--- src/rtl/multicycle_sequencer_if.sv ---
// Instruction-memory fetch port between the sequencer (master) and instruction memory (slave).
// The address width tracks the sequencer's program counter width.
interface multicycle_sequencer_if #(
    parameter int PC_W = 8
);
    logic            imem_req;
    logic [PC_W-1:0] imem_addr;
    logic            imem_valid;
    logic [15:0]     imem_data;

    modport master (
        output imem_req,
        output imem_addr,
        input  imem_valid,
        input  imem_data
    );

    modport slave (
        input  imem_req,
        input  imem_addr,
        output imem_valid,
        output imem_data
    );
endinterface

--- src/rtl/multicycle_sequencer.sv ---
// Multi-cycle instruction sequencer: FETCH -> DECODE -> EXEC -> WB per instruction,
// sticky HALT/TRAP on halt or illegal encodings. Every output comes from a register.
module multicycle_sequencer #(
    parameter int PC_W = 8
) (
    input  logic                   clk,
    input  logic                   reset,
    input  logic                   start,
    multicycle_sequencer_if.master imem,
    output logic [3:0]             ALUop,
    output logic                   alu_en,
    output logic                   regWrite,
    output logic [2:0]             rd,
    output logic [2:0]             rs,
    output logic [PC_W-1:0]        pc,
    output logic                   busy,
    output logic                   halted,
    output logic                   illegal
);
    typedef enum logic [2:0] {
        S_IDLE   = 3'd0,
        S_FETCH  = 3'd1,
        S_DECODE = 3'd2,
        S_EXEC   = 3'd3,
        S_WB     = 3'd4,
        S_HALT   = 3'd5,
        S_TRAP   = 3'd6
    } state_t;

    localparam logic [4:0] OP_RTYPE = 5'b00000;
    localparam logic [4:0] OP_AR    = 5'b00010;
    localparam logic [4:0] OP_HALT  = 5'b11111;

    state_t          state_reg, state_next;
    logic [14:0]     ir_reg;
    logic [3:0]      aluop_reg;
    logic [2:0]      rd_reg, rs_reg;
    logic [PC_W-1:0] pc_reg;

    // Instruction register keeps everything but the unused bit 4:
    // [14:10] opcode, [9:7] rd, [6:4] rs, [3:0] funct.
    logic [4:0] opcode;
    logic [3:0] funct;
    logic       r_legal;
    assign opcode  = ir_reg[14:10];
    assign funct   = ir_reg[3:0];
    assign r_legal = (opcode == OP_RTYPE) && (funct <= 4'd8);

    always_ff @(posedge clk) begin
        if (reset) begin
            state_reg <= S_IDLE;
        end else begin
            state_reg <= state_next;
        end
    end

    always_comb begin
        state_next = state_reg;
        case (state_reg)
            S_IDLE:   if (start) state_next = S_FETCH;
            S_FETCH:  if (imem.imem_valid) state_next = S_DECODE;
            S_DECODE: begin
                if (r_legal || opcode == OP_AR) begin
                    state_next = S_EXEC;
                end else if (opcode == OP_HALT) begin
                    state_next = S_HALT;
                end else begin
                    state_next = S_TRAP;
                end
            end
            S_EXEC:   state_next = S_WB;
            S_WB:     state_next = S_FETCH;
            S_HALT:   state_next = S_HALT;
            S_TRAP:   state_next = S_TRAP;
            default:  state_next = S_IDLE;
        endcase
    end

    always_comb begin
        imem.imem_req = 1'b0;
        alu_en        = 1'b0;
        regWrite      = 1'b0;
        busy          = 1'b0;
        halted        = 1'b0;
        illegal       = 1'b0;
        case (state_reg)
            S_FETCH:  begin imem.imem_req = 1'b1; busy = 1'b1; end
            S_DECODE: busy = 1'b1;
            S_EXEC:   begin alu_en = 1'b1; busy = 1'b1; end
            S_WB:     begin regWrite = 1'b1; busy = 1'b1; end
            S_HALT:   halted = 1'b1;
            S_TRAP:   illegal = 1'b1;
            default:  ;
        endcase
    end

    // ALUop/rd/rs persist across instructions; halt and illegal words leave ALUop as it was.
    always_ff @(posedge clk) begin
        if (reset) begin
            ir_reg    <= '0;
            aluop_reg <= '0;
            rd_reg    <= '0;
            rs_reg    <= '0;
            pc_reg    <= '0;
        end else begin
            if (state_reg == S_FETCH && imem.imem_valid) begin
                ir_reg <= {imem.imem_data[15:5], imem.imem_data[3:0]};
            end
            if (state_reg == S_DECODE) begin
                rd_reg <= ir_reg[9:7];
                rs_reg <= ir_reg[6:4];
                if (r_legal) begin
                    aluop_reg <= funct;
                end else if (opcode == OP_AR) begin
                    aluop_reg <= 4'b1111;
                end
            end
            if (state_reg == S_WB) begin
                pc_reg <= pc_reg + PC_W'(1);
            end
        end
    end

    assign imem.imem_addr = pc_reg;
    assign pc             = pc_reg;
    assign ALUop          = aluop_reg;
    assign rd             = rd_reg;
    assign rs             = rs_reg;
endmodule

--- src/flat_wrapper.sv ---
// flat-port wrapper written by rule: the top's interface ports become plain ports
module multicycle_sequencer_flat 
#(
    parameter int PC_W = 8
)
  (clk, reset, start, ALUop, alu_en, regWrite, rd, rs, pc, busy, halted, illegal, imem_imem_req, imem_imem_addr, imem_imem_valid, imem_imem_data);
  multicycle_sequencer_if #(.PC_W(PC_W)) imem_i ();
  input  logic clk;
  input  logic reset;
  input  logic start;
  output logic [3:0] ALUop;
  output logic alu_en;
  output logic regWrite;
  output logic [2:0] rd;
  output logic [2:0] rs;
  output logic [PC_W-1:0] pc;
  output logic busy;
  output logic halted;
  output logic illegal;
  output wire logic [$bits(imem_i.imem_req)-1:0] imem_imem_req;
  output wire logic [$bits(imem_i.imem_addr)-1:0] imem_imem_addr;
  input wire logic [$bits(imem_i.imem_valid)-1:0] imem_imem_valid;
  input wire logic [$bits(imem_i.imem_data)-1:0] imem_imem_data;
  assign imem_imem_req = imem_i.imem_req;
  assign imem_imem_addr = imem_i.imem_addr;
  assign imem_i.imem_valid = imem_imem_valid;
  assign imem_i.imem_data = imem_imem_data;
  multicycle_sequencer #(.PC_W(PC_W)) u_core (.clk(clk), .reset(reset), .start(start), .imem(imem_i), .ALUop(ALUop), .alu_en(alu_en), .regWrite(regWrite), .rd(rd), .rs(rs), .pc(pc), .busy(busy), .halted(halted), .illegal(illegal));
endmodule
--- config.mk ---
export PLATFORM = ihp-sg13g2
export DESIGN_NAME = multicycle_sequencer_flat
export DESIGN_NICKNAME = d
export VERILOG_FILES = /design/src/rtl/multicycle_sequencer_if.sv /design/src/rtl/multicycle_sequencer.sv /design/src/flat_wrapper.sv
export SDC_FILE = /design/constraint.sdc
export NUM_CORES = 1
export LEC_CHECK = 0
export BUFFER_PORTS_ARGS = -buffer_cell sg13g2_buf_2
export CAP_MARGIN = 30
export CORE_MARGIN = 20
export CORE_UTILIZATION = 59
export CTS_BUF_LIST = sg13g2_buf_8
export DETAILED_ROUTE_END_ITERATION = 8
export PLACE_DENSITY_LB_ADDON = 0.08
export SLEW_MARGIN = 20
export SYNTH_ARGS = -nofsm -noshare
export SYNTH_HDL_FRONTEND = slang
export SYNTH_SLANG_ARGS = --single-unit
--- constraint.sdc ---
create_clock -name clk -period 1.6 [get_ports clk]
set_input_delay 0.16 -clock clk [delete_from_list [all_inputs] [get_ports clk]]
set_output_delay 0.16 -clock clk [all_outputs]
set_load 0.02 [all_outputs]
==> results of run 1 <==
## layout by cell type (no fill, tap or decap)
cell / instances
nor4_1: 2
nor2_1: 11
a21o_1: 1
or4_2: 1
o21ai_1: 3
nand4_1: 2
buf_8: 9
dfrbpq_1: 36
or3_1: 1
xor2_1: 1
nand2_1: 44
and2_1: 4
nor2b_1: 1
nand3_1: 3
buf_1: 11
nor2b_2: 1
inv_1: 14
nor3_1: 7
inv_2: 1
tiehi: 36
nor2_2: 1
a221oi_1: 4
and3_1: 1
or2_1: 2
xnor2_1: 8
a21oi_2: 1
nor4_2: 3
or2_2: 1
nand2_2: 2
nand2b_1: 1
a21oi_1: 25
buf_2: 50
## worst paths after layout
| kind | start | endpoint | cells past startpoint |
|---|---|---|---|
| worst min-delay path | reset | u_core.ALUop[0] | 2 |
| worst min register to register | u_core.ir_reg[4] | u_core.rs[0] | 2 |
| worst max register to register | u_core.state_reg[2] | u_core.imem.imem_addr[5] | 5 |
| worst max-delay path | u_core.state_reg[2] | regWrite | 5 |
## worst register-to-register path: cells and delay by family (launching register included)
kind | cells | stage delay, ns
flops | 1 | 0.22
simple gates | 3 | 0.49
xor+xnor | 1 | 0.13
buf+inv | 1 | 0.17
## area by class of cell
type | instances | area, um2
Clock inverter | 4 | 21.8
Sequential cell | 36 | 1760
Fill cell | 248 | 1250
Inverter | 11 | 61.7
Clock buffer | 9 | 212
Multi-Input combinational cell | 131 | 1240
Timing Repair Buffer | 61 | 533
Tie cell | 36 | 261
## layer usage
| metal | up-vias | GRT usage | wire [um] |
|---|---|---|---|
| Metal5 | - | 0 | 0 |
| Metal1 | 821 | - | - |
| Metal2 | 643 | 0.186 | 3480 |
| Metal4 | 0 | 0 | 58 |
| Metal3 | 17 | 0.0965 | 2500 |
## report_power, final
part	switching (mW)	internal [mW]
clock network	0.239	0.419
registers	0.0140	1.25
logic	0.0806	0.0472
total	0.333	1.72
## logic make-up after synthesis
family / count (synthesis) / synth area share
simple gates: 88 / 0.233
flops: 36 / 0.535
compound gates: 34 / 0.103
buf+inv: 31 / 0.0865
xor+xnor: 9 / 0.0396
other cells: 1 / 0.00220
==> summary.md, run 1 <==
| Metric | Value |
|---|---|
| Peak Freq | 0.827 GHz |
| Register area share after synthesis | 0.535 |
| Post-synthesis register bit count | 36 |
| Worst skew pair latency | 0.17 ns |
| Finished Layout Cells | 288 |
| First-pass GRT wire length | 9490 um |
| Placer Congestion | 0.500 |
| RSZ-0062 raised after global routing | false |
| Die area | 0.0132 mm2 |
| Crit path required time | 1.44 ns |
| Distinct cells, synth | 33 |
| Vias in the first global route | 1494 |
| Reg2reg setup slack | 0.47 ns |
| # Taps | 0 |
| Endpoints failing setup | 0 |
| Max-slew violations | 0 |
| CTS Hold Buffers Added | 0 |
| Boundary Pins | 52 |
| Inserted Clock Buffers | 9 |
| Final nets | 306 |
| Largest register FFs | 15 |
| Starting Density | 0.617 |
| Ys flop type | dfrbpq_1 |
| Total negative setup slack | 0 ns |
| Initial antenna violation count | 0 |
| Final core occ | 0.766 |
| Critical Path End Type | output pin |
| Post-CTS Setup Inserts | 0 |
| DP Area | 0.00386 mm2 |
| Largest net degree at the start of global routing | 9 |
| DR iter-0 viols | 66 |
| Area growth syn-to-layout | 24.2% |
| DP Worst Slack | 0.498 ns |
| CTS Buffer Depth | 2 |
| Crit path kind | flip-flop to output pin |
| Tot GR Track Use | 0.0679 |
| Final Hold Viols | 0 |
| Wire per inst | 21.0 um |
| Average vias per placed instance | 5.14 |
| Count leader, synth | nand2_1 |
| Antenna cell count | 0 |
| Drt drc | 0 |
| Synth Cell Area | 0.00329 mm2 |
| Pins over their fanout limit | 0 |
| Max Cap Viol | 0 |
| Total grt overflow | 0 |
| Post-synth top area share | 0.535 |
| Commonest cells in the synthesized netlist | nand2_1 (44), dfrbpq_1 (36), a21oi_1 (25), buf_1 (12), nor2_1 (11) |
| Post-synth top area cell | dfrbpq_1 |
| Clock period minus worst slack | 1.21 ns |
| Post-DRT Antenna Nets | 0 |
| HPWL after DPL | 4740 um |
| Die height | 115 um |
| Hold Path Class | primary input to flip-flop |
| # clock sinks | 36 |
| Via Count | 1481 |
| Crit-path slowest cell | dfrbpq_1 |
| Lkg Pwr | 97.6 nW |
| Worst-path clk slew | 0.03 ns |
| First-pass DRT Iterations | 4 |
| Final WS setup | 0.391 ns |
| I/O Buffers | 50 |
| CP bufs+invs | 4 |
| H-Tree Depth | 3 |
| CP Launch Type | flip-flop |
| Max FO, Critical Path | 7 |
| Clock root cell | buf_8 |
| Cells along the critical path | buf_1 -> inv_2 -> buf_1 -> nor2_1 -> buf_2 |
| Ranking of synthesized cells by area | dfrbpq_1 (54%), nand2_1 (9.7%), a21oi_1 (6.9%), xnor2_1 (3.5%), buf_8 (2.9%) |
| Power Dens Cells | 502 mW/mm2 |
| Worst Max-Slew Pin Slew | 0.319 ns |
| Area of the core | 0.00534 mm2 |
| CTS tree | done |
| # resized after CTS | 0 |
| Synth Instances | 199 |
| Pwr Total | 2.05 mW |
| CP Data Arrival Time | 1.05 ns |
| Syn avg cell area | 16.6 um2 |
| CP delay by family, top | buffers and inverters |
| Final clock skew | 0.00226 ns |
| Post-route clock period utilization | 0.756 |
| Die W | 115 um |
| Routed wire length | 6040 um |
| Cell area after layout | 0.00409 mm2 |
| Row count | 19 |
| CP max stage delay | 0.22 ns |
| WHS | 0.143 ns |
| Critical Path Most Common Cell | buf_1 |
| YS warnings | 1 |
| Slew Limit Headroom | 0.873 |
| Status | complete, no violations |
| Share of layout cells above drive strength 1 | 0.243 |
| Post-placement cell count | 275 |
| Max VDD drop | 6900 uV |
No activity file was read; power rests on OpenSTA's default activity.
==> inputs of run 2 (changes only) <==
- CORE_UTILIZATION: 59 -> 49
- clock period: 1.6 -> 1 ns (I/O delays scaled with it)
==> run 2 against run 1 <==
Effect of this change:
- hold slack got worse by 0.041 ns
- sequential power rose by 60%
- register-to-register slack got worse by 0.43 ns
- critical path depth did not move
- global-route usage fell by 0.86 points
- routed wire length fell by 0.38%
- sequential share of layout area fell by 1.6 points
- first-iteration DRC count fell by 20%
- critical path type is now flip-flop to flip-flop
- largest power group unchanged
==> summary.md, run 2 (synthesis gave the netlist of run 1 again) <==
| Metric | Value |
|---|---|
| Status | complete, no violations |
| Hold path depth | 3 (+1) |
| Max-slew violations | 0 (unchanged) |
| Die area | 0.0149 mm2 (+13%) |
| # Taps | 0 (unchanged) |
| Antenna cell count | 0 (unchanged) |
| R2R cell count | 5 (unchanged) |
| Clock root cell | buf_8 |
| Die W | 122 um (+6.3%) |
| Starting Density | 0.534 (-0.0825) |
| Placer Congestion | 0.497 (-0.58%) |
| Total grt overflow | 0 (unchanged) |
| Final clock skew | 0.00160 ns (-0.000662 ns) |
| Peak Freq | 1.04 GHz |
| Inserted Clock Buffers | 9 (unchanged) |
| RR Endpoint | u_core.state_reg[2] |
| Tot GR Track Use | 0.0593 (-0.00860) |
| Boundary Pins | 52 (unchanged) |
| H-Tree Depth | 3 (unchanged) |
| CP Data Arrival Time | 1.00 ns (-0.05 ns) |
| Crit path required time | 1.04 ns (-0.40 ns) |
| Slew Limit Headroom | 0.926 (+0.0528) |
| Largest register FFs | 15 (unchanged) |
| Drt drc | 0 (unchanged) |
| Max VDD drop | 15800 uV (+130%) |
| CTS Hold Buffers Added | 0 (unchanged) |
| Reg2reg setup slack | 0.04 ns (-0.43 ns) |
| Average vias per placed instance | 4.90 (-4.8%) |
| Critical R2R Launch | u_core.ir_reg[10] |
| Pins over their fanout limit | 0 (unchanged) |
| Clock period minus worst slack | 0.963 ns |
| Wire per inst | 19.8 um (-5.3%) |
| CP Launch Type | flip-flop |
| Initial antenna violation count | 0 (unchanged) |
| CTS tree | done |
| Worst skew pair latency | 0.17 ns (about the same) |
| Critical Path End Type | flip-flop |
| Die height | 122 um (+6.3%) |
| First-pass DRT Iterations | 4 (unchanged) |
| Area growth syn-to-layout | 29.2% |
| Final nets | 321 (+4.9%) |
| Most frequent cells in the layout | buf_2 (54), nand2_1 (44), tiehi (36) |
| Max Cap Viol | 0 (unchanged) |
| Crit path kind | flip-flop to flip-flop |
| Max FO, Critical Path | 3 (-4) |
| CTS Buffer Depth | 2 (unchanged) |
| Routed wire length | 6010 um (-0.38%) |
| Min-delay src | imem_imem_data[9] |
| Share of layout cells above drive strength 1 | 0.271 (+0.0276) |
| DR iter-0 viols | 53 (-20%) |
| I/O Buffers | 50 (unchanged) |
| Vias in the first global route | 1518 (+1.6%) |
| HPWL after DPL | 4780 um (+0.87%) |
| Post-placement cell count | 282 (+2.5%) |
| Worst Max-Slew Pin Slew | 0.186 ns (-0.132 ns) |
| Largest net degree at the start of global routing | 9 (unchanged) |
| Hold Path Class | primary input to flip-flop |
| Lkg Pwr | 138 nW (+42%) |
| Post-route clock period utilization | 0.963 |
| Via Count | 1484 (+0.20%) |
| RSZ-0062 raised after global routing | false |
| Filler cell count | 318 (+28%) |
| Total negative setup slack | 0 ns (unchanged) |
| Row count | 20 (+1) |
| Hold EP | u_core.ir_reg[8] |
| Endpoints failing setup | 0 (unchanged) |
| Power Dens Cells | 777 mW/mm2 (+55%) |
| Leading cell type in the layout, fill and taps excluded | buf_2 |
| First-pass GRT wire length | 9480 um (-0.15%) |
| Area of the core | 0.00617 mm2 (+15%) |
| Post-DRT Antenna Nets | 0 (unchanged) |
| Finished Layout Cells | 303 (+5.2%) |
| # clock sinks | 36 (unchanged) |
| Final Hold Viols | 0 (unchanged) |
| Worst-path clk slew | 0.03 ns (about the same) |
run 2: how the worst max path moves through the flow:
stage / from / to / slack (ns) / cells past startpoint
after global placement: u_core.ir_reg[14] / u_core.ALUop[0] / 0.04 / 4
final: u_core.ir_reg[10] / u_core.state_reg[2] / 0.04 / 5
after floorplan: u_core.state_reg[1] / u_core.imem.imem_addr[0] / 0.05 / 6
after detailed placement: u_core.state_reg[1] / u_core.ir_reg[13] / 0.03 / 5
after CTS: u_core.state_reg[0] / regWrite / 0.02 / 3
after global routing: u_core.ir_reg[10] / u_core.state_reg[2] / 0.002 / 5
run 2: area by class of cell:
type	instances	area, um2	share of cell area
repair buffers	76	695	0.163
clock inverters	4	21.8	0.00511
clock buffers	9	212	0.0499
multi-input cells	131	1240	0.291
inverters	11	61.7	0.0145
flip-flops and latches	36	1770	0.415
tie cells	36	261	0.0614
run 2: timing repair:
item / in CTS / in global routing
gates cloned: 0 / 0
endpoints found under the hold margin: 0 / 0
setup buffers: 0 / 8
setup endpoints to repair: 1 / 22
gates resized for setup: 2 / 3
pin swaps: 0 / 5
run 2: power breakdown:
group / total, mW / internal [mW] / switching, mW
Combinational: 0.230 / 0.0970 / 0.133
Sequential: 2.03 / 2.01 / 0.0206
Clock: 1.05 / 0.671 / 0.380
Total: 3.31 / 2.78 / 0.534
run 2: critical path, stage by stage (launching register included):
cell      delay [ns]
dfrbpq_1        0.19
or4_2           0.28
a21oi_2         0.10
buf_1           0.10
a21o_1          0.11
a221oi_1        0.06
run 2: routing by layer:
layer / track usage / wire (um)
Metal5: 0 / 0
Metal4: 0 / 61
Metal3: 0.0923 / 2500
Metal2: 0.152 / 3460
run 2: metrics by stage:
stage               hold WS [ns]  setup WS (ns)  instance area, um2   util  power, mW
CTS                       0.0928         0.0169                4180  0.678       3.33
finish                     0.102         0.0373                4260  0.690       3.31
floorplan                  0.206         0.0544                3550      -       2.19
global placement           0.271         0.0412                3940  0.639       2.26
detailed placement         0.275         0.0300                3940  0.639       2.26
global route              0.0925        0.00197                4260  0.690       3.42
==> inputs of run 3 (changes only) <==
- CTS_BUF_LIST: sg13g2_buf_8 -> sg13g2_buf_4 sg13g2_buf_8
==> run 3 against run 2 <==
Effect of this change:
- routed wire length is 0.63% higher
- global-route usage hardly changed
- sequential share of layout area is 0.45 points higher
- critical path type unchanged
- die area stayed put
- critical path depth stayed put
- clock-buffer cell count stayed put
- clock power is 37% lower
- final area is 0.98% lower
- non-clock buffer count is 2 lower
- cell count is 0.66% lower
- register-to-register slack hardly changed
- largest power group unchanged
- sequential cell count stayed put
==> summary.md, run 3 (synthesis gave the netlist of run 1 again) <==
| Metric | Value |
|---|---|
| Status | complete, no violations |
| Average vias per placed instance | 4.89 (-0.15%) |
| Max Cap Viol | 0 (unchanged) |
| Drt drc | 0 (unchanged) |
| Placer Congestion | 0.497 (unchanged) |
| Max-slew violations | 0 (unchanged) |
| DP Worst Slack | 0.0300 ns (unchanged) |
| Crit path capture | u_core.state_reg[2] |
| Crit path required time | 1.09 ns (+0.05 ns) |
| Die area | 0.0149 mm2 (unchanged) |
| CP Launch Type | flip-flop |
| Starting Density | 0.534 (unchanged) |
| Largest register FFs | 15 (unchanged) |
| Sw frac | 0.164 (+0.00300) |
| Max VDD drop | 12400 uV (-22%) |
| RSZ-0062 raised after global routing | false |
| R2R cell count | 5 (unchanged) |
| WHS | 0.0476 ns (-0.0543 ns) |
| Total grt overflow | 0 (unchanged) |
| Reg2reg setup slack | 0.04 ns (about the same) |
| I/O Buffers | 50 (unchanged) |
| Logic gate share of total power | 0.080 (+0.011) |
| # clock sinks | 36 (unchanged) |
| Wire per inst | 20.1 um (+1.3%) |
| Row count | 20 (unchanged) |
| Via Count | 1472 (-0.81%) |
| Worst-path clk slew | 0.04 ns (about the same) |
| Crit. Startpoint | u_core.ir_reg[14] |
| RR Endpoint | u_core.state_reg[2] |
| P_int | 2.44 mW (-12%) |
| CTS Hold Buffers Added | 0 (unchanged) |
| # Taps | 0 (unchanged) |
| Most frequent cells in the layout | buf_2 (55), nand2_1 (44), tiehi (36) |
| Clock period minus worst slack | 0.958 ns (-0.00458 ns) |
| Pins over their fanout limit | 0 (unchanged) |
| First-pass DRT Iterations | 4 (unchanged) |
| Lkg Pwr | 139 nW (+0.68%) |
| P_sw | 0.480 mW (-10%) |
| Clock share of power | 0.227 (-0.091) |
| CTS tree | done |
| Peak Freq | 1.04 GHz (+0.48%) |
| Initial antenna violation count | 0 (unchanged) |
| Final nets | 319 (-0.62%) |
| Die W | 122 um (unchanged) |
| Tot GR Track Use | 0.0595 (+0.000282) |
| Inserted Clock Buffers | 9 (unchanged) |
| Total negative setup slack | 0 ns (unchanged) |
| Sequential group share of total power | 0.692 (+0.079) |
| Slew Limit Headroom | 0.924 (-0.00137) |
| CTS Buffer Depth | 2 (unchanged) |
| Worst skew pair latency | 0.22 ns (+0.05 ns) |
| DR iter-0 viols | 52 (-1.9%) |
| Area growth syn-to-layout | 28.0% |
| Critical R2R Launch | u_core.ir_reg[14] |
| Final Hold Viols | 0 (unchanged) |
| Final WS setup | 0.0418 ns (+0.00458 ns) |
| Crit path kind | flip-flop to flip-flop |
| Endpoints failing setup | 0 (unchanged) |
| Critical Path End Type | flip-flop |
| Share of layout cells above drive strength 1 | 0.292 (+0.0217) |
| Hold Path Class | primary input to flip-flop |
| Routed wire length | 6050 um (+0.63%) |
| CP Data Arrival Time | 1.05 ns (+0.05 ns) |
| Post-DRT Antenna Nets | 0 (unchanged) |
| Power Dens Cells | 693 mW/mm2 (-11%) |
| Clock root cell | buf_4 |
| Worst Max-Slew Pin Slew | 0.190 ns (+0.00344 ns) |
| Area of the core | 0.00617 mm2 (unchanged) |
| Max FO, Critical Path | 3 (unchanged) |
| Largest net degree at the start of global routing | 9 (unchanged) |
| H-Tree Depth | 3 (unchanged) |
| Antenna cell count | 0 (unchanged) |
| Die height | 122 um (unchanged) |
| Post-route clock period utilization | 0.958 (-0.00458) |
| Final clock skew | 0.00212 ns (+0.000520 ns) |
| Leading cell type in the layout, fill and taps excluded | buf_2 |
| Vias in the first global route | 1514 (-0.26%) |
| Boundary Pins | 52 (unchanged) |
| Filler cell count | 325 (+2.2%) |
| First-pass GRT wire length | 9480 um (about the same) |
| HPWL after DPL | 4780 um (unchanged) |
run 3: cell count changes in the layout (fill, tap and decap cells not counted), moves of 2 or more:
cell and change:
buf_8 -7, nor3_1 -2, buf_4 +9, buf_1 -5, nor3_2 +2
run 3: repair_timing:
item | in CTS | in global routing
setup endpoints to repair | 3 | 16
pin swaps | 1 | 2
endpoints found under the hold margin | 0 | 0
gates resized for setup | 6 | 7
setup buffers | 1 | 5
run 3: layout make-up:
type	instances	area [um2]	share of cell area
Inverter	11	65.3	0.0155
Sequential cell	36	1770	0.420
Clock buffer	9	131	0.0310
Timing Repair Buffer	74	715	0.170
Tie cell	36	261	0.0620
Multi-Input combinational cell	131	1250	0.297
Clock inverter	4	21.8	0.00516
run 3: worst min path at each step:
| stage | startpoint | endpoint | slack (ns) | depth (start not counted) |
|---|---|---|---|---|
| finish | imem_imem_data[9] | u_core.ir_reg[8] | 0.05 | 3 |
| detailed placement | imem_imem_data[3] | u_core.ir_reg[3] | 0.27 | 3 |
| global placement | imem_imem_data[8] | u_core.ir_reg[7] | 0.27 | 3 |
| floorplan | imem_imem_data[0] | u_core.ir_reg[0] | 0.21 | 2 |
| CTS | imem_imem_data[11] | u_core.ir_reg[10] | 0.04 | 3 |
| global route | imem_imem_data[8] | u_core.ir_reg[7] | 0.03 | 3 |
run 3: layer usage:
metal,track usage,part of all wire,vias up,routed length [um]
Metal1,-,-,845,-
Metal2,0.158,0.59,621,3560
Metal3,0.0883,0.41,6,2480
Metal4,0,0.0015,0,9
Metal5,0,0,-,0
run 3: metrics by stage:
step           area [um2]  cells   util  total power [mW]
6_report             4220    301  0.684              2.92
5_1_grt              4220    301  0.684              3.04
4_1_cts              4130    296  0.669              2.94
3_5_place_dp         3940    282  0.639              2.26
3_3_place_gp         3940    282  0.639              2.26
2_1_floorplan        3550    234      -              2.19
run 3: power groups by stage:
stage          sequential, mW  combinational, mW  clock, mW
6_report                 2.02              0.235      0.665
5_1_grt                  2.03              0.259      0.753
4_1_cts                  2.02              0.223      0.689
3_5_place_dp             2.05              0.217          0
3_3_place_gp             2.04              0.214          0
2_1_floorplan            2.04              0.150          0
run 3: worst max-delay path, stage by stage (launching register included):
cell and delay (ns):
dfrbpq_1 0.19, or4_2 0.28, a21oi_2 0.10, buf_1 0.10, a21o_1 0.10, a221oi_1 0.06
